The PDK used here is IHP SG13G2 with a modified .lib file: the timing, capacitance and power values were changed, while the .lef, .gds and wire RC files are unchanged. All results below are for the modified .lib, and differ from what the original PDK gives.

===== config.mk =====
export PLATFORM = ihp-sg13g2
export DESIGN_NAME = digit_scan_ctrl
export DESIGN_NICKNAME = d
export VERILOG_FILES = /design/src/rtl/digit_scan_pkg.sv /design/src/rtl/digit_scan_ctrl_dwell.sv /design/src/rtl/digit_scan_ctrl.sv
export SDC_FILE = /design/constraint.sdc
export NUM_CORES = 1
export LEC_CHECK = 0
export ABC_AREA = 1
export BUFFER_PORTS_ARGS = -buffer_cell sg13g2_buf_4
export CORE_MARGIN = 20
export CORE_UTILIZATION = 30
export CTS_BUF_LIST = sg13g2_buf_8
export DETAILED_ROUTE_END_ITERATION = 8
export HOLD_SLACK_MARGIN = 0.08
export LIB_FILES = /design/modified/sg13g2_stdcell_typ_1p20V_25C.lib
export SYNTH_ARGS = -nofsm -noshare
export SYNTH_HDL_FRONTEND = slang
export SYNTH_SLANG_ARGS = --single-unit
export TNS_END_PERCENT = 5

===== constraint.sdc =====
create_clock -name clkd -period 3.2 [get_ports clkd]
set_clock_uncertainty 0.2 [all_clocks]
set_input_delay 0.48 -clock clkd [delete_from_list [all_inputs] [get_ports clkd]]
set_output_delay 0.48 -clock clkd [all_outputs]
set_load 0.01 [all_outputs]

===== src/rtl/digit_scan_pkg.sv =====
// digit_scan_pkg
// Shared types and helpers for the multiplexed-display scan controller.
//   state_t       : scan FSM states (BLANK is only reachable with DIGIT_SCAN_BLANK_EN)
//   MAX_DIGITS    : widest display the controller supports
//   didx_t        : digit index wide enough for MAX_DIGITS
//   next_t        : result of next_set_bit (index + wrap flag)
//   next_set_bit  : next participating digit above idx, wrapping to the lowest one
package digit_scan_pkg;

  typedef enum logic [1:0] {
    IDLE  = 2'd0,
    SHOW  = 2'd1,
    BLANK = 2'd2
  } state_t;

  localparam int MAX_DIGITS = 8;

  typedef logic [2:0] didx_t;

  typedef struct packed {
    didx_t idx;
    logic  wrap;
  } next_t;

  // Searches idx+1, idx+2, ... modulo MAX_DIGITS. Callers zero-extend the
  // mask, so the modulo-8 walk never lands on a non-existent digit. If no
  // other bit is set, the current index is returned and flagged as a wrap,
  // which makes a single-digit mask start a new frame every slot.
  function automatic next_t next_set_bit(input logic [MAX_DIGITS-1:0] mask,
                                         input didx_t idx);
    next_t r;
    didx_t j;
    logic  found;
    r.idx  = idx;
    r.wrap = 1'b1;
    found  = 1'b0;
    for (int i = 1; i < MAX_DIGITS; i++) begin
      j = idx + didx_t'(i);
      if (!found && mask[j]) begin
        found  = 1'b1;
        r.idx  = j;
        r.wrap = (j < idx);
      end
    end
    return r;
  endfunction

endpackage


===== src/rtl/digit_scan_ctrl_dwell.sv =====
// scan_dwell_cnt
// Dwell counter for one display slot: counts 0..DWELL-1 while run is high,
// restarting at 0 after the last cycle of the slot.
//   clkd     in   scan clock
//   rst      in   asynchronous active-high reset
//   clear    in   force the count back to 0 (takes priority over run)
//   run      in   advance the count this cycle
//   cnt      out  current position within the slot
//   slot_end out  high during the last cycle of a running slot
module scan_dwell_cnt #(
  parameter int DWELL = 1000,
  localparam int CNT_W = $clog2(DWELL)
) (
  input  logic             clkd,
  input  logic             rst,
  input  logic             clear,
  input  logic             run,
  output logic [CNT_W-1:0] cnt,
  output logic             slot_end
);

  assign slot_end = run && (cnt == CNT_W'(DWELL - 1));

  always_ff @(posedge clkd or posedge rst) begin
    if (rst) begin
      cnt <= '0;
    end else if (clear) begin
      cnt <= '0;
    end else if (run) begin
      cnt <= slot_end ? '0 : cnt + CNT_W'(1);
    end
  end

endmodule


===== src/rtl/digit_scan_ctrl.sv =====
// digit_scan_ctrl
// Multiplexed seven-segment scan controller. Walks an active-low one-hot
// anode select across the digits enabled in digit_mask, holding each for
// DWELL clkd cycles, and reports the current digit index plus a pulse at the
// start of every scan frame.
//   clkd        in   scan clock
//   rst         in   asynchronous active-high reset
//   en          in   scan enable
//   digit_mask  in   bit i set = digit i takes part in the scan
//   digit_sel   out  anode select, active-low, at most one bit low
//   digit_idx   out  index of the digit owning the current slot
//   frame_start out  one-cycle pulse on the first cycle of a frame
// Optional feature: define DIGIT_SCAN_BLANK_EN to blank all anodes for the
// first BLANK_CYCLES of every slot (anti-ghosting guard).
module digit_scan_ctrl
  import digit_scan_pkg::*;
#(
  parameter int NUM_DIGITS   = 4,
  parameter int DWELL        = 1000,
  parameter int BLANK_CYCLES = 16,
  localparam int IDX_W       = $clog2(NUM_DIGITS),
  localparam int CNT_W       = $clog2(DWELL)
) (
  input  logic                  clkd,
  input  logic                  rst,
  input  logic                  en,
  input  logic [NUM_DIGITS-1:0] digit_mask,
  output logic [NUM_DIGITS-1:0] digit_sel,
  output logic [IDX_W-1:0]      digit_idx,
  output logic                  frame_start
);

  localparam logic [NUM_DIGITS-1:0] ONE = NUM_DIGITS'(1);

  state_t                  state_q, state_d;
  logic [NUM_DIGITS-1:0]   sel_d;
  logic [IDX_W-1:0]        idx_d;
  logic                    fs_d;
  logic                    mask_ok;
  logic [MAX_DIGITS-1:0]   mask_ext;
  didx_t                   search_from;
  next_t                   nxt;
  logic [CNT_W-1:0]        cnt;
  logic                    slot_end;
  logic                    cnt_clear;
  logic                    unused_bits;

  assign mask_ok   = en && (|digit_mask);
  assign cnt_clear = !mask_ok || (state_q == IDLE);

  // Searching upward from the top index lands on the lowest set bit, so one
  // search serves both the scan start from IDLE and the slot-end advance.
  always_comb begin
    mask_ext                 = '0;
    mask_ext[NUM_DIGITS-1:0] = digit_mask;
    search_from              = didx_t'(MAX_DIGITS - 1);
    if (state_q != IDLE) begin
      search_from            = '0;
      search_from[IDX_W-1:0] = digit_idx;
    end
  end

  assign nxt = next_set_bit(mask_ext, search_from);

  scan_dwell_cnt #(.DWELL(DWELL)) u_dwell (
    .clkd     (clkd),
    .rst      (rst),
    .clear    (cnt_clear),
    .run      (!cnt_clear),
    .cnt      (cnt),
    .slot_end (slot_end)
  );

  always_comb begin
    state_d = state_q;
    sel_d   = digit_sel;
    idx_d   = digit_idx;
    fs_d    = 1'b0;
    if (!mask_ok) begin
      state_d = IDLE;
      sel_d   = '1;
    end else begin
      case (state_q)
        IDLE: begin
          idx_d = nxt.idx[IDX_W-1:0];
          fs_d  = 1'b1;
`ifdef DIGIT_SCAN_BLANK_EN
          state_d = BLANK;
          sel_d   = '1;
`else
          state_d = SHOW;
          sel_d   = ~(ONE << nxt.idx);
`endif
        end
        SHOW: begin
          if (slot_end) begin
            idx_d = nxt.idx[IDX_W-1:0];
            fs_d  = nxt.wrap;
`ifdef DIGIT_SCAN_BLANK_EN
            state_d = BLANK;
            sel_d   = '1;
`else
            sel_d   = ~(ONE << nxt.idx);
`endif
          end else if (!digit_mask[digit_idx]) begin
            // A digit dropped from the mask goes dark at once; since the
            // select is held otherwise, it stays dark until the slot ends.
            sel_d = '1;
          end
        end
`ifdef DIGIT_SCAN_BLANK_EN
        BLANK: begin
          if (cnt == CNT_W'(BLANK_CYCLES - 1)) begin
            state_d = SHOW;
            sel_d   = digit_mask[digit_idx] ? ~(ONE << digit_idx) : '1;
          end
        end
`endif
        default: begin
          state_d = IDLE;
          sel_d   = '1;
        end
      endcase
    end
  end

  always_ff @(posedge clkd or posedge rst) begin
    if (rst) begin
      state_q     <= IDLE;
      digit_sel   <= '1;
      digit_idx   <= '0;
      frame_start <= 1'b0;
    end else begin
      state_q     <= state_d;
      digit_sel   <= sel_d;
      digit_idx   <= idx_d;
      frame_start <= fs_d;
    end
  end

`ifdef DIGIT_SCAN_BLANK_EN
  assign unused_bits = ^nxt.idx;
`else
  // Without blanking the slot position is only needed for slot_end.
  localparam int unused_blank_cycles = BLANK_CYCLES;
  assign unused_bits = ^{nxt.idx, cnt};
`endif

endmodule


===== ihp-sg13g2_excerpts/config.mk =====
# Excerpt of ihp-sg13g2/config.mk
# The design's config.mk overrides what is set with ?=.
export DONT_USE_CELLS += \
sg13g2_lgcp_1 \
sg13g2_sighold \
sg13g2_slgcp_1 \
sg13g2_dfrbp_2
export CORE_MARGIN ?= 17.5
export PLACE_DENSITY ?= 0.65
export MIN_ROUTING_LAYER    ?= Metal2
export MAX_ROUTING_LAYER    ?= Metal5

===== ihp-sg13g2_excerpts/tech.lef =====
# Excerpt of ihp-sg13g2/lef/sg13g2_tech.lef
LAYER Metal1
  TYPE ROUTING ;
  DIRECTION HORIZONTAL ;
  PITCH 0.42 ;
  WIDTH 0.16 ;
END Metal1
LAYER Metal2
  TYPE ROUTING ;
  DIRECTION VERTICAL ;
  PITCH 0.48 ;
  WIDTH 0.20 ;
END Metal2
LAYER Metal3
  TYPE ROUTING ;
  DIRECTION HORIZONTAL ;
  PITCH 0.42 ;
  WIDTH 0.20 ;
END Metal3
LAYER Metal4
  TYPE ROUTING ;
  DIRECTION VERTICAL ;
  PITCH 0.48 ;
  WIDTH 0.20 ;
END Metal4
LAYER Metal5
  TYPE ROUTING ;
  DIRECTION HORIZONTAL ;
  PITCH 0.42 ;
  WIDTH 0.20 ;
END Metal5
# Excerpt of ihp-sg13g2/lef/sg13g2_stdcell.lef
SITE CoreSite
  CLASS CORE ;
  SIZE 0.48 BY 3.78 ;
END CoreSite

===== ihp-sg13g2_excerpts/setRC.tcl =====
# Excerpt of ihp-sg13g2/setRC.tcl
# kohm/um and pF/um, for estimates until the routed wires are extracted.
set_layer_rc -layer Metal2 -resistance 2.53519E-03 -capacitance 1.69121E-04
set_layer_rc -layer Metal3 -resistance 1.54329E-03 -capacitance 1.82832E-04
set_layer_rc -layer Metal4 -resistance 6.31424E-04 -capacitance 1.66454E-04
set_layer_rc -layer Metal5 -resistance 6.84051E-04 -capacitance 8.57431E-05
set_wire_rc -signal -resistance 2.07259E-03 -capacitance 1.73072E-04
set_wire_rc -clock -resistance 2.48603E-03 -capacitance 1.44812E-04

===== ihp-sg13g2_excerpts/modified/cells.lib =====
/* modified .lib (not the original values) */
/* Excerpt of the modified library that the flow read. Cells: for some kinds of gate, the type with
   the most total area after synthesis. Some cells of the worst setup path after synthesis are
   included. Delay tables are given for some arcs of that path, cut to the rows and columns near its
   slews and loads. Of an arc's conditions, only those that set its delay on the path are kept. The
   other tables are samples, cut to their first index points. Other cells, attributes and tables are
   omitted. */
/* /design/modified/sg13g2_stdcell_typ_1p20V_25C.lib (modified) */
library (sg13g2_stdcell_typ_1p20V_25C) {
  delay_model : table_lookup;
  capacitive_load_unit (1,pf);
  leakage_power_unit : "1pW";
  time_unit : "1ns";
  voltage_unit : "1V";
  input_threshold_pct_fall : 50;
  input_threshold_pct_rise : 50;
  nom_voltage : 1.2;
  output_threshold_pct_fall : 50;
  output_threshold_pct_rise : 50;
  slew_lower_threshold_pct_fall : 20;
  slew_lower_threshold_pct_rise : 20;
  slew_upper_threshold_pct_fall : 80;
  slew_upper_threshold_pct_rise : 80;
  power_lut_template (POWER_7x7ds1) {
    variable_1 : input_transition_time;
    variable_2 : total_output_net_capacitance;
  }
  lu_table_template (TIMING_DELAY_7x7ds1) {
    variable_1 : input_net_transition;
    variable_2 : total_output_net_capacitance;
  }
  power_lut_template (passive_POWER_7x1ds1) {
    variable_1 : input_transition_time;
  }
  cell (sg13g2_a21oi_1) {
    area : 9.072;
    cell_leakage_power : 130.504;
    pin (Y) {
      direction : "output";
      function : "!((A1*A2)+B1)";
      max_capacitance : 0.3;
    }
    pin (A1) {
      direction : "input";
      capacitance : 0.00271253;
      rise_capacitance : 0.00268733;
      fall_capacitance : 0.00273773;
    }
    pin (A2) {
      direction : "input";
      capacitance : 0.00274454;
      rise_capacitance : 0.00278624;
      fall_capacitance : 0.00270284;
    }
    pin (B1) {
      direction : "input";
      capacitance : 0.00259046;
      rise_capacitance : 0.00265392;
      fall_capacitance : 0.00252701;
    }
  }
  cell (sg13g2_a21oi_2) {
    area : 14.5152;
    pin (Y) {
      direction : "output";
      function : "!((A1*A2)+B1)";
      max_capacitance : 0.6;
      timing () {
        related_pin : "A2";
        timing_sense : negative_unate;
        timing_type : combinational;
        cell_fall (TIMING_DELAY_7x7ds1) {
          index_1 ("0.0186, 0.0966, 0.174");
          index_2 ("0.001, 0.0468, 0.078");
          values ( \
            "0.0407251, 0.137925, 0.202065", \
            "0.0687005, 0.175312, 0.239961", \
            "0.0866366, 0.20758, 0.274904" \
          );
        }
      }
    }
    pin (A1) {
      direction : "input";
      capacitance : 0.00523174;
      rise_capacitance : 0.0051823;
      fall_capacitance : 0.00528116;
    }
    pin (A2) {
      direction : "input";
      capacitance : 0.00547225;
      rise_capacitance : 0.00555422;
      fall_capacitance : 0.00539028;
    }
    pin (B1) {
      direction : "input";
      capacitance : 0.0050761;
      rise_capacitance : 0.00520348;
      fall_capacitance : 0.0049487;
    }
  }
  cell (sg13g2_and3_1) {
    area : 12.7008;
    cell_leakage_power : 196.527;
    pin (X) {
      direction : "output";
      function : "(A*B*C)";
      max_capacitance : 0.3;
      timing () {
        related_pin : "A";
        timing_sense : positive_unate;
        timing_type : combinational;
        cell_rise (TIMING_DELAY_7x7ds1) {
          index_1 ("0.0186, 0.0966, 0.174");
          index_2 ("0.001, 0.0234, 0.039");
          values ( \
            "0.112376, 0.206885, 0.261839", \
            "0.152125, 0.247273, 0.302586", \
            "0.181061, 0.278128, 0.333469" \
          );
        }
      }
    }
    pin (A) {
      direction : "input";
      capacitance : 0.00271322;
      rise_capacitance : 0.0027056;
      fall_capacitance : 0.00272083;
    }
    pin (B) {
      direction : "input";
      capacitance : 0.00269042;
      rise_capacitance : 0.00273549;
      fall_capacitance : 0.00264535;
    }
    pin (C) {
      direction : "input";
      capacitance : 0.00269905;
      rise_capacitance : 0.00275697;
      fall_capacitance : 0.00264113;
    }
  }
  cell (sg13g2_buf_16) {
    area : 45.36;
    cell_leakage_power : 1731.74;
    pin (X) {
      direction : "output";
      function : "A";
      max_capacitance : 4.8;
      timing () {
        related_pin : "A";
        timing_sense : positive_unate;
        timing_type : combinational;
        cell_rise (TIMING_DELAY_7x7ds1) {
          index_1 ("0.0186, 0.0966");
          index_2 ("0.001, 0.3744");
          values ( \
            "0.0408578, 0.0948577", \
            "0.0683353, 0.123206" \
          );
        }
      }
    }
    pin (A) {
      direction : "input";
      capacitance : 0.0134694;
      rise_capacitance : 0.0136953;
      fall_capacitance : 0.0132436;
    }
  }
  cell (sg13g2_dfrbpq_1) {
    area : 48.9888;
    cell_leakage_power : 934.244;
    pin (Q) {
      direction : "output";
      function : "IQ";
      max_capacitance : 0.3;
      timing () {
        related_pin : "CLK";
        timing_sense : non_unate;
        timing_type : rising_edge;
        cell_rise (TIMING_DELAY_7x7ds1) {
          index_1 ("0.0186, 0.0966");
          index_2 ("0.001, 0.0234");
          values ( \
            "0.179759, 0.254789", \
            "0.222965, 0.298657" \
          );
        }
      }
    }
    pin (CLK) {
      direction : "input";
      capacitance : 0.00199417;
      rise_capacitance : 0.00213793;
      fall_capacitance : 0.00182645;
      internal_power () {
        rise_power (passive_POWER_7x1ds1) {
          index_1 ("0.0186, 0.0966");
          values ( \
            "0.0142504, 0.013752" \
          );
        }
      }
    }
    pin (D) {
      direction : "input";
      capacitance : 0.00102213;
      rise_capacitance : 0.00101486;
      fall_capacitance : 0.0010294;
    }
    pin (RESET_B) {
      direction : "input";
      capacitance : 0.0036624;
      rise_capacitance : 0.00366954;
      fall_capacitance : 0.00365643;
    }
    ff (IQ,IQN) {
      clear : "RESET_B'";
      clocked_on : "CLK";
      next_state : "D";
    }
  }
  cell (sg13g2_inv_1) {
    area : 5.4432;
    cell_leakage_power : 83.1642;
    pin (Y) {
      direction : "output";
      function : "!(A)";
      max_capacitance : 0.3;
      timing () {
        related_pin : "A";
        timing_sense : negative_unate;
        timing_type : combinational;
        cell_rise (TIMING_DELAY_7x7ds1) {
          index_1 ("0.0186, 0.0966");
          index_2 ("0.001, 0.0234, 0.039");
          values ( \
            "0.0240607, 0.0993294, 0.14992", \
            "0.0466051, 0.149033, 0.20164" \
          );
        }
      }
    }
    pin (A) {
      direction : "input";
      capacitance : 0.00243733;
      rise_capacitance : 0.00248132;
      fall_capacitance : 0.00239335;
    }
  }
  cell (sg13g2_mux2_1) {
    area : 18.144;
    cell_leakage_power : 371.972;
    pin (X) {
      direction : "output";
      function : "(!S*A0)+(S*A1)";
      max_capacitance : 0.3;
      timing () {
        related_pin : "A0";
        timing_sense : positive_unate;
        timing_type : combinational;
        cell_rise (TIMING_DELAY_7x7ds1) {
          index_1 ("0.0186, 0.0966");
          index_2 ("0.001, 0.0234, 0.039");
          values ( \
            "0.0645429, 0.122237, 0.158501", \
            "0.0935559, 0.151521, 0.187865" \
          );
        }
      }
    }
    pin (A0) {
      direction : "input";
      capacitance : 0.00225225;
      rise_capacitance : 0.00228664;
      fall_capacitance : 0.00221784;
    }
    pin (A1) {
      direction : "input";
      capacitance : 0.00233653;
      rise_capacitance : 0.00237079;
      fall_capacitance : 0.00230228;
    }
    pin (S) {
      direction : "input";
      capacitance : 0.00409075;
      rise_capacitance : 0.00412824;
      fall_capacitance : 0.00405326;
    }
  }
  cell (sg13g2_nand2_1) {
    area : 7.2576;
    pin (Y) {
      direction : "output";
      function : "!(A*B)";
      max_capacitance : 0.3;
      timing () {
        related_pin : "A";
        timing_sense : negative_unate;
        timing_type : combinational;
        cell_fall (TIMING_DELAY_7x7ds1) {
          index_1 ("0.0186, 0.0966, 0.174");
          index_2 ("0.001, 0.0234, 0.039");
          values ( \
            "0.0361792, 0.14897, 0.22546", \
            "0.0635174, 0.198719, 0.276212", \
            "0.0789272, 0.241438, 0.324228" \
          );
        }
      }
    }
    pin (A) {
      direction : "input";
      capacitance : 0.00242418;
      rise_capacitance : 0.00245922;
      fall_capacitance : 0.00238914;
    }
    pin (B) {
      direction : "input";
      capacitance : 0.00250162;
      rise_capacitance : 0.00260067;
      fall_capacitance : 0.00240257;
    }
  }
  cell (sg13g2_nand2_2) {
    area : 10.8864;
    cell_leakage_power : 264.982;
    pin (Y) {
      direction : "output";
      function : "!(A*B)";
      max_capacitance : 0.6;
      timing () {
        related_pin : "A";
        timing_sense : negative_unate;
        timing_type : combinational;
        cell_rise (TIMING_DELAY_7x7ds1) {
          index_1 ("0.0186, 0.0966");
          index_2 ("0.001, 0.0468, 0.078");
          values ( \
            "0.0245338, 0.104032, 0.156079", \
            "0.0467663, 0.155222, 0.209076" \
          );
        }
      }
      internal_power () {
        related_pin : "B";
        rise_power (POWER_7x7ds1) {
          index_1 ("0.0186, 0.0966, 0.174");
          index_2 ("0.001, 0.0468, 0.078");
          values ( \
            "0.00625529, 0.00679599, 0.00670324", \
            "0.00579882, 0.00635077, 0.00641861", \
            "0.00623402, 0.00622823, 0.00631731" \
          );
        }
      }
    }
    pin (A) {
      direction : "input";
      capacitance : 0.00469696;
      rise_capacitance : 0.00477474;
      fall_capacitance : 0.00461919;
    }
    pin (B) {
      direction : "input";
      capacitance : 0.00479903;
      rise_capacitance : 0.00499994;
      fall_capacitance : 0.00459812;
    }
  }
  cell (sg13g2_nor2_1) {
    area : 7.2576;
    cell_leakage_power : 107.801;
    pin (Y) {
      direction : "output";
      function : "!(A+B)";
      max_capacitance : 0.3;
      internal_power () {
        related_pin : "B";
        rise_power (POWER_7x7ds1) {
          index_1 ("0.0186, 0.0966, 0.174");
          index_2 ("0.001, 0.0234, 0.039");
          values ( \
            "0.00311319, 0.00369548, 0.00369898", \
            "0.00299693, 0.00334247, 0.00339197", \
            "0.00321169, 0.00331164, 0.00333818" \
          );
        }
      }
    }
    pin (A) {
      direction : "input";
      capacitance : 0.00331434;
      rise_capacitance : 0.00328328;
      fall_capacitance : 0.00334541;
    }
    pin (B) {
      direction : "input";
      capacitance : 0.00318178;
      rise_capacitance : 0.00326212;
      fall_capacitance : 0.00310142;
    }
  }
  cell (sg13g2_nor2_2) {
    area : 10.8864;
    pin (Y) {
      direction : "output";
      function : "!(A+B)";
      max_capacitance : 0.3;
      timing () {
        related_pin : "A";
        timing_sense : negative_unate;
        timing_type : combinational;
        cell_fall (TIMING_DELAY_7x7ds1) {
          index_1 ("0.0966, 0.174");
          index_2 ("0.001, 0.0234");
          values ( \
            "0.0508455, 0.0956446", \
            "0.0656125, 0.12458" \
          );
        }
      }
    }
    pin (A) {
      direction : "input";
      capacitance : 0.00632562;
      rise_capacitance : 0.00627578;
      fall_capacitance : 0.00637545;
    }
    pin (B) {
      direction : "input";
      capacitance : 0.00610871;
      rise_capacitance : 0.00626872;
      fall_capacitance : 0.00594869;
    }
  }
  cell (sg13g2_nor3_1) {
    area : 9.072;
    pin (Y) {
      direction : "output";
      function : "!(A+B+C)";
      max_capacitance : 0.3;
      timing () {
        related_pin : "C";
        timing_sense : negative_unate;
        timing_type : combinational;
        cell_rise (TIMING_DELAY_7x7ds1) {
          index_1 ("0.0186, 0.0966");
          index_2 ("0.001, 0.0234");
          values ( \
            "0.0571688, 0.266139", \
            "0.0831251, 0.296733" \
          );
        }
      }
    }
    pin (A) {
      direction : "input";
      capacitance : 0.00328197;
      rise_capacitance : 0.00323744;
      fall_capacitance : 0.00332648;
    }
    pin (B) {
      direction : "input";
      capacitance : 0.00329426;
      rise_capacitance : 0.00328379;
      fall_capacitance : 0.00330475;
    }
    pin (C) {
      direction : "input";
      capacitance : 0.00315965;
      rise_capacitance : 0.00324404;
      fall_capacitance : 0.00307526;
    }
  }
  cell (sg13g2_o21ai_1) {
    area : 9.072;
    cell_leakage_power : 229.218;
    pin (Y) {
      direction : "output";
      function : "!((A1+A2)*B1)";
      max_capacitance : 0.3;
      timing () {
        related_pin : "B1";
        timing_sense : negative_unate;
        timing_type : combinational;
        when : "(!A1 * A2)";
        cell_rise (TIMING_DELAY_7x7ds1) {
          index_1 ("0.0186, 0.0966");
          index_2 ("0.001, 0.0234");
          values ( \
            "0.0235902, 0.0934767", \
            "0.0449928, 0.13253" \
          );
        }
      }
    }
    pin (A1) {
      direction : "input";
      capacitance : 0.00350641;
      rise_capacitance : 0.00360275;
      fall_capacitance : 0.00341008;
    }
    pin (A2) {
      direction : "input";
      capacitance : 0.00347422;
      rise_capacitance : 0.00366864;
      fall_capacitance : 0.00327981;
    }
    pin (B1) {
      direction : "input";
      capacitance : 0.00333802;
      rise_capacitance : 0.0034316;
      fall_capacitance : 0.00324443;
    }
  }
  cell (sg13g2_or3_2) {
    area : 14.5152;
    cell_leakage_power : 223.204;
    pin (X) {
      direction : "output";
      function : "(A+B+C)";
      max_capacitance : 0.6;
    }
    pin (A) {
      direction : "input";
      capacitance : 0.00212027;
      rise_capacitance : 0.00212706;
      fall_capacitance : 0.00211346;
    }
    pin (B) {
      direction : "input";
      capacitance : 0.00206766;
      rise_capacitance : 0.00209619;
      fall_capacitance : 0.00203913;
    }
    pin (C) {
      direction : "input";
      capacitance : 0.0019653;
      rise_capacitance : 0.0020459;
      fall_capacitance : 0.0018847;
    }
  }
  cell (sg13g2_or4_1) {
    area : 14.5152;
    pin (X) {
      direction : "output";
      function : "(A+B+C+D)";
      max_capacitance : 0.3;
      timing () {
        related_pin : "D";
        timing_sense : positive_unate;
        timing_type : combinational;
        cell_fall (TIMING_DELAY_7x7ds1) {
          index_1 ("0.0186, 0.0966");
          index_2 ("0.001, 0.0234");
          values ( \
            "0.0956876, 0.154659", \
            "0.113272, 0.172483" \
          );
        }
      }
    }
    pin (A) {
      direction : "input";
      capacitance : 0.00212204;
      rise_capacitance : 0.00213284;
      fall_capacitance : 0.00211124;
    }
    pin (B) {
      direction : "input";
      capacitance : 0.00204766;
      rise_capacitance : 0.00207645;
      fall_capacitance : 0.00201889;
    }
    pin (C) {
      direction : "input";
      capacitance : 0.0020208;
      rise_capacitance : 0.0020626;
      fall_capacitance : 0.001979;
    }
    pin (D) {
      direction : "input";
      capacitance : 0.00195348;
      rise_capacitance : 0.00203899;
      fall_capacitance : 0.00186797;
    }
  }
  cell (sg13g2_xnor2_1) {
    area : 14.5152;
    cell_leakage_power : 239.563;
    pin (Y) {
      direction : "output";
      function : "!(A^B)";
      max_capacitance : 0.3;
      timing () {
        related_pin : "A";
        timing_sense : non_unate;
        timing_type : combinational;
        cell_rise (TIMING_DELAY_7x7ds1) {
          index_1 ("0.0186, 0.0966, 0.174");
          index_2 ("0.001, 0.0234");
          values ( \
            "0.0386212, 0.132355", \
            "0.0581758, 0.155194", \
            "0.0703235, 0.174921" \
          );
        }
      }
    }
    pin (A) {
      direction : "input";
      capacitance : 0.00556557;
      rise_capacitance : 0.00559843;
      fall_capacitance : 0.00553271;
    }
    pin (B) {
      direction : "input";
      capacitance : 0.00503743;
      rise_capacitance : 0.00505851;
      fall_capacitance : 0.00501634;
    }
  }
}

(results with the modified .lib)
### Cells and area after synthesis, for the excerpt's cell types

Cells by type
* dfrbpq_1: number 18, area 881.8 µm²
* nor2_1: number 16, area 116.1 µm²
* nand2_2: number 10, area 108.9 µm²
* o21ai_1: number 12, area 108.9 µm²
* nand2_1: number 13, area 94.3 µm²
* buf_16: number 2, area 90.7 µm²
* nor2_2: number 7, area 76.2 µm²
* inv_1: number 13, area 70.8 µm²
* a21oi_1: number 6, area 54.4 µm²
* nor3_1: number 6, area 54.4 µm²
* or3_2: number 3, area 43.5 µm²
* xnor2_1: number 2, area 29.0 µm²
* mux2_1: number 1, area 18.1 µm²
* a21oi_2: number 1, area 14.5 µm²
* or4_1: number 1, area 14.5 µm²
* and3_1: number 1, area 12.7 µm²
* types not in the excerpt (16): number 30, area 319.3 µm²
* total: number 142, area 2108.3 µm²

### Worst setup path after synthesis, arc by arc

OpenSTA, ideal clock, no wires.

* kind: in2reg
* input arrival: 0.4800 ns

Arcs
* nor3_1: arc B -> Y, transitions fall -> rise, input slew 0.0000 ns, output load 0.0063 pF, arc delay 0.1164 ns, arrival at the output 0.5964 ns
* nor2_2: arc B -> Y, transitions rise -> fall, input slew 0.1217 ns, output load 0.0098 pF, arc delay 0.0655 ns, arrival at the output 0.6618 ns
* nand2_2: arc A -> Y, transitions fall -> rise, input slew 0.0437 ns, output load 0.0133 pF, arc delay 0.0556 ns, arrival at the output 0.7175 ns
* a21oi_2: arc A2 -> Y, transitions rise -> fall, input slew 0.0553 ns, output load 0.0100 pF, arc delay 0.0738 ns, arrival at the output 0.7913 ns
* or4_1: arc D -> X, transitions fall -> fall, input slew 0.0525 ns, output load 0.0096 pF, arc delay 0.1261 ns, arrival at the output 0.9174 ns
* nor3_1: arc C -> Y, transitions fall -> rise, input slew 0.0430 ns, output load 0.0084 pF, arc delay 0.1348 ns, arrival at the output 1.0522 ns
* nor2_2: arc A -> Y, transitions rise -> fall, input slew 0.1580 ns, output load 0.0084 pF, arc delay 0.0810 ns, arrival at the output 1.1332 ns
* nor2_2: arc B -> Y, transitions fall -> rise, input slew 0.0521 ns, output load 0.0073 pF, arc delay 0.0633 ns, arrival at the output 1.1965 ns
* nand2_1: arc A -> Y, transitions rise -> fall, input slew 0.0602 ns, output load 0.0032 pF, arc delay 0.0633 ns, arrival at the output 1.2598 ns
* o21ai_1: arc B1 -> Y, transitions fall -> rise, input slew 0.0466 ns, output load 0.0010 pF, arc delay 0.0313 ns, arrival at the output 1.2911 ns

* arrival time: 1.2911 ns
* data required time: 2.8564 ns
* setup slack: 1.5653 ns

(results with the modified .lib)
==> results.cfg <==
[run_status]
status = completed

[placed_design]
port_buffers = 13
gp_congestion = 0.475
dpl.hpwl_mm = 2.56

[synth]
yosys-top-cells-count = dfrbpq_1 (18), nor2_1 (16), inv_1 (13), nand2_1 (13), o21ai_1 (12)
yosys.area.top_type_share_pct = 41.8
synth-seq-area-share_pct = 41.8
ys_top_cells_by_area = dfrbpq_1 (42%), nor2_1 (5.5%), nand2_2 (5.2%), o21ai_1 (5.2%), nand2_1 (4.5%)
syn_inst = 142
syn_area_um2 = 2110
yosys_warnings = 1
synth_nets = 149
yosysTopAreaCell = dfrbpq_1
ys_ff_latch = 18
synth_cell_types = 32
synth_ff_type = dfrbpq_1
syn-mean-instance-area_um2 = 14.8
yosysMostFrequentCell = dfrbpq_1

[routing]
wl_metal2_mm = 1.80
avgViaCountPerCell = 5.54
num_vias = 903
routed_wl_mm = 3.22
wl_metal4_um = 32
route.metal3.wl_mm = 1.39
ant_nets = 0
drc_errors = 0
dr.first_iter.drc_count = 18
drt_pre_antenna_iters = 4
wire_per_inst_um = 19.7

[clocking]
cts_buffers = 5
path_clk_slew_ps = 20
cts_tree = done
root_buffer = buf_8
postCtsSetupRepairBufs = 0
post_cts_resized = 0
clock_path_buffers = 2
insertion_delay_ps = 90
cts-hold-fix-buffers = 0
h-tree-depth = 2
clock_sink_count = 18

[run]
cap_violations = 0

[critical_path]
worst_ep_required_time_ps = 2950
rrSetupSlack_ps = 1450
end_kind = flip-flop
path_class = flip-flop to flip-flop
worstRegToRegCells = 9
slowest_stage = dfrbpq_1
crit_chain = o21ai_1 > nor2_2 > a22oi_1 > nand3b_1 > nor3_1 > nor2_2 > nor2_2 > nand2_1 > o21ai_1
path_common_cell = nor2_2
reg2reg_to = digit_sel[3]
r2r_start = digit_idx[0]
cpPeakStageDelay_ps = 370
cp_data_arrival_time_ps = 1500
critPathLaunchType = flip-flop
worstPathMaxFanout = 8

[timing]
finalSetupTns_ps = 0
drv_fanout = 0
rsz0062_at_grt = no
hold_violations = 0
slew_violations = 0
finalCriticalPeriod_ps = 1750
period_share_pct = 54.6
fmax_mhz = 572
setup_viol = 0
worstMarginPinSlew_ps = 280
slew-limit-headroom_pct = 88.8

[floorplanning]
fp.dieH_um = 124
rows = 21
core_area_um2 = 6630
die_area_um2 = 15300
start_util_pct = 31.8
pin_count = 14
die_w_um = 124
tap_cells = 0

[cells_and_area]
syn2layout_area_growth_pct = 11.8
nFillCells = 446
drive_above_1_share_pct = 30.7
antennaDiodeCount = 0
finish.net_count = 170

[worst_hold_path]
min_delay_worst_endpoint = u_dwell.cnt[0]
hold_depth = 1
worstHoldStart = u_dwell.cnt[0]
hp-class = flip-flop to flip-flop

[grt]
grt_pass1_wl_mm = 5.19
antenna_found_initial = 0
grt_max_degree = 9
grt_overflow_total = 0
track_usage_pct = 3.00
grt_pass1_vias = 949

[power_and_ir_drop]
p_clk_share_pct = 20.4
switching_share_pct = 19.9
p_per_area_nw_per_um2 = 382
ir_worst_vdd_v = 0.00248
switchingPower_uw = 179
p_int_uw = 721
total_power_uw = 901
comb_power_share_pct = 27.9
seq_power_share_pct = 51.6
p_leak_nw = 492
==> through the flow <==
step | util (%) | setup slack (ps) | std cells | hold slack [ps] | area [um^2]
2_1_floorplan | - | 1570 | 142 | 92.1 | 2110
3_3_place_gp | 33.6 | 1350 | 156 | 109 | 2230
3_5_place_dp | 33.6 | 1320 | 156 | 114 | 2230
4_1_cts | 35.6 | 1420 | 163 | 118 | 2360
5_1_grt | 35.6 | 1320 | 163 | 146 | 2360
6_report | 35.6 | 1450 | 163 | 116 | 2360
==> worst max-delay path by stage <==
stage	start	depth (start not counted)	endpoint
finish	digit_idx[0]	9	digit_sel[3]
global route	digit_idx[0]	9	digit_sel[3]
CTS	digit_mask[3]	10	digit_sel[0]
detailed placement	digit_mask[3]	10	digit_sel[0]
global placement	digit_mask[1]	10	digit_sel[0]
floorplan	digit_mask[3]	10	digit_sel[2]
==> registers in the layout, indices dropped and copies added, names as in the netlist <==
register     cells
frame_start      1
digit_sel        4
state_q          1
digit_idx        2
u_dwell.cnt     10
==> logic make-up after synthesis <==
family	Yosys count	synth area share [%]
AO/OA/AOI/OAI	22	10.1
AND/OR/NAND/NOR	75	34.1
multiplexers	1	0.861
buffers and inverters	23	11.1
flip-flops	18	41.8
XOR/XNOR	3	2.07
==> worst max-delay path: cells and delay by family (launching register included) <==
family             cells  cell delay (ps)
AOI/OAI and AO/OA      3              270
DFF                    1              370
and+or+nand+nor        6              760
==> layout by cell type (no fill, tap or decap), types with 3 or more instances in the layout <==
cell type	instances
nor3_1	6
buf_1	3
nand2_2	10
nor2_1	16
nand2_1	13
nor2b_1	5
o21ai_1	12
a21oi_1	6
nor2_2	7
inv_1	15
or3_2	3
buf_4	13
inv_2	6
dfrbpq_1	18
buf_8	5
==> area by class of cell <==
type / count / area (um^2) / area share, %
inverter: 21 / 143 / 6.08
sequential: 18 / 882 / 37.4
clock inverter: 2 / 10.9 / 0.462
timing repair buffer: 16 / 210 / 8.93
clock buffer: 5 / 118 / 5.00
multi-input combinational: 101 / 992 / 42.1
==> power groups by stage <==
stage	Clock (mW)	Sequential (mW)	Combinational [mW]
after floorplan	0	0.458	0.223
after global placement	0	0.469	0.256
after detailed placement	0	0.468	0.255
after CTS	0.187	0.466	0.256
after global routing	0.194	0.468	0.276
final	0.184	0.465	0.252
==> routing by layer <==
metal	share of wire [%]	GRT usage, %	vias to the layer above
Metal3	43	4.82	4
Metal4	0.99	0	0
Metal1	-	-	516
Metal5	0	0	-
Metal2	56	7.54	383
Note: power is estimated with default switching activity, not from simulation.
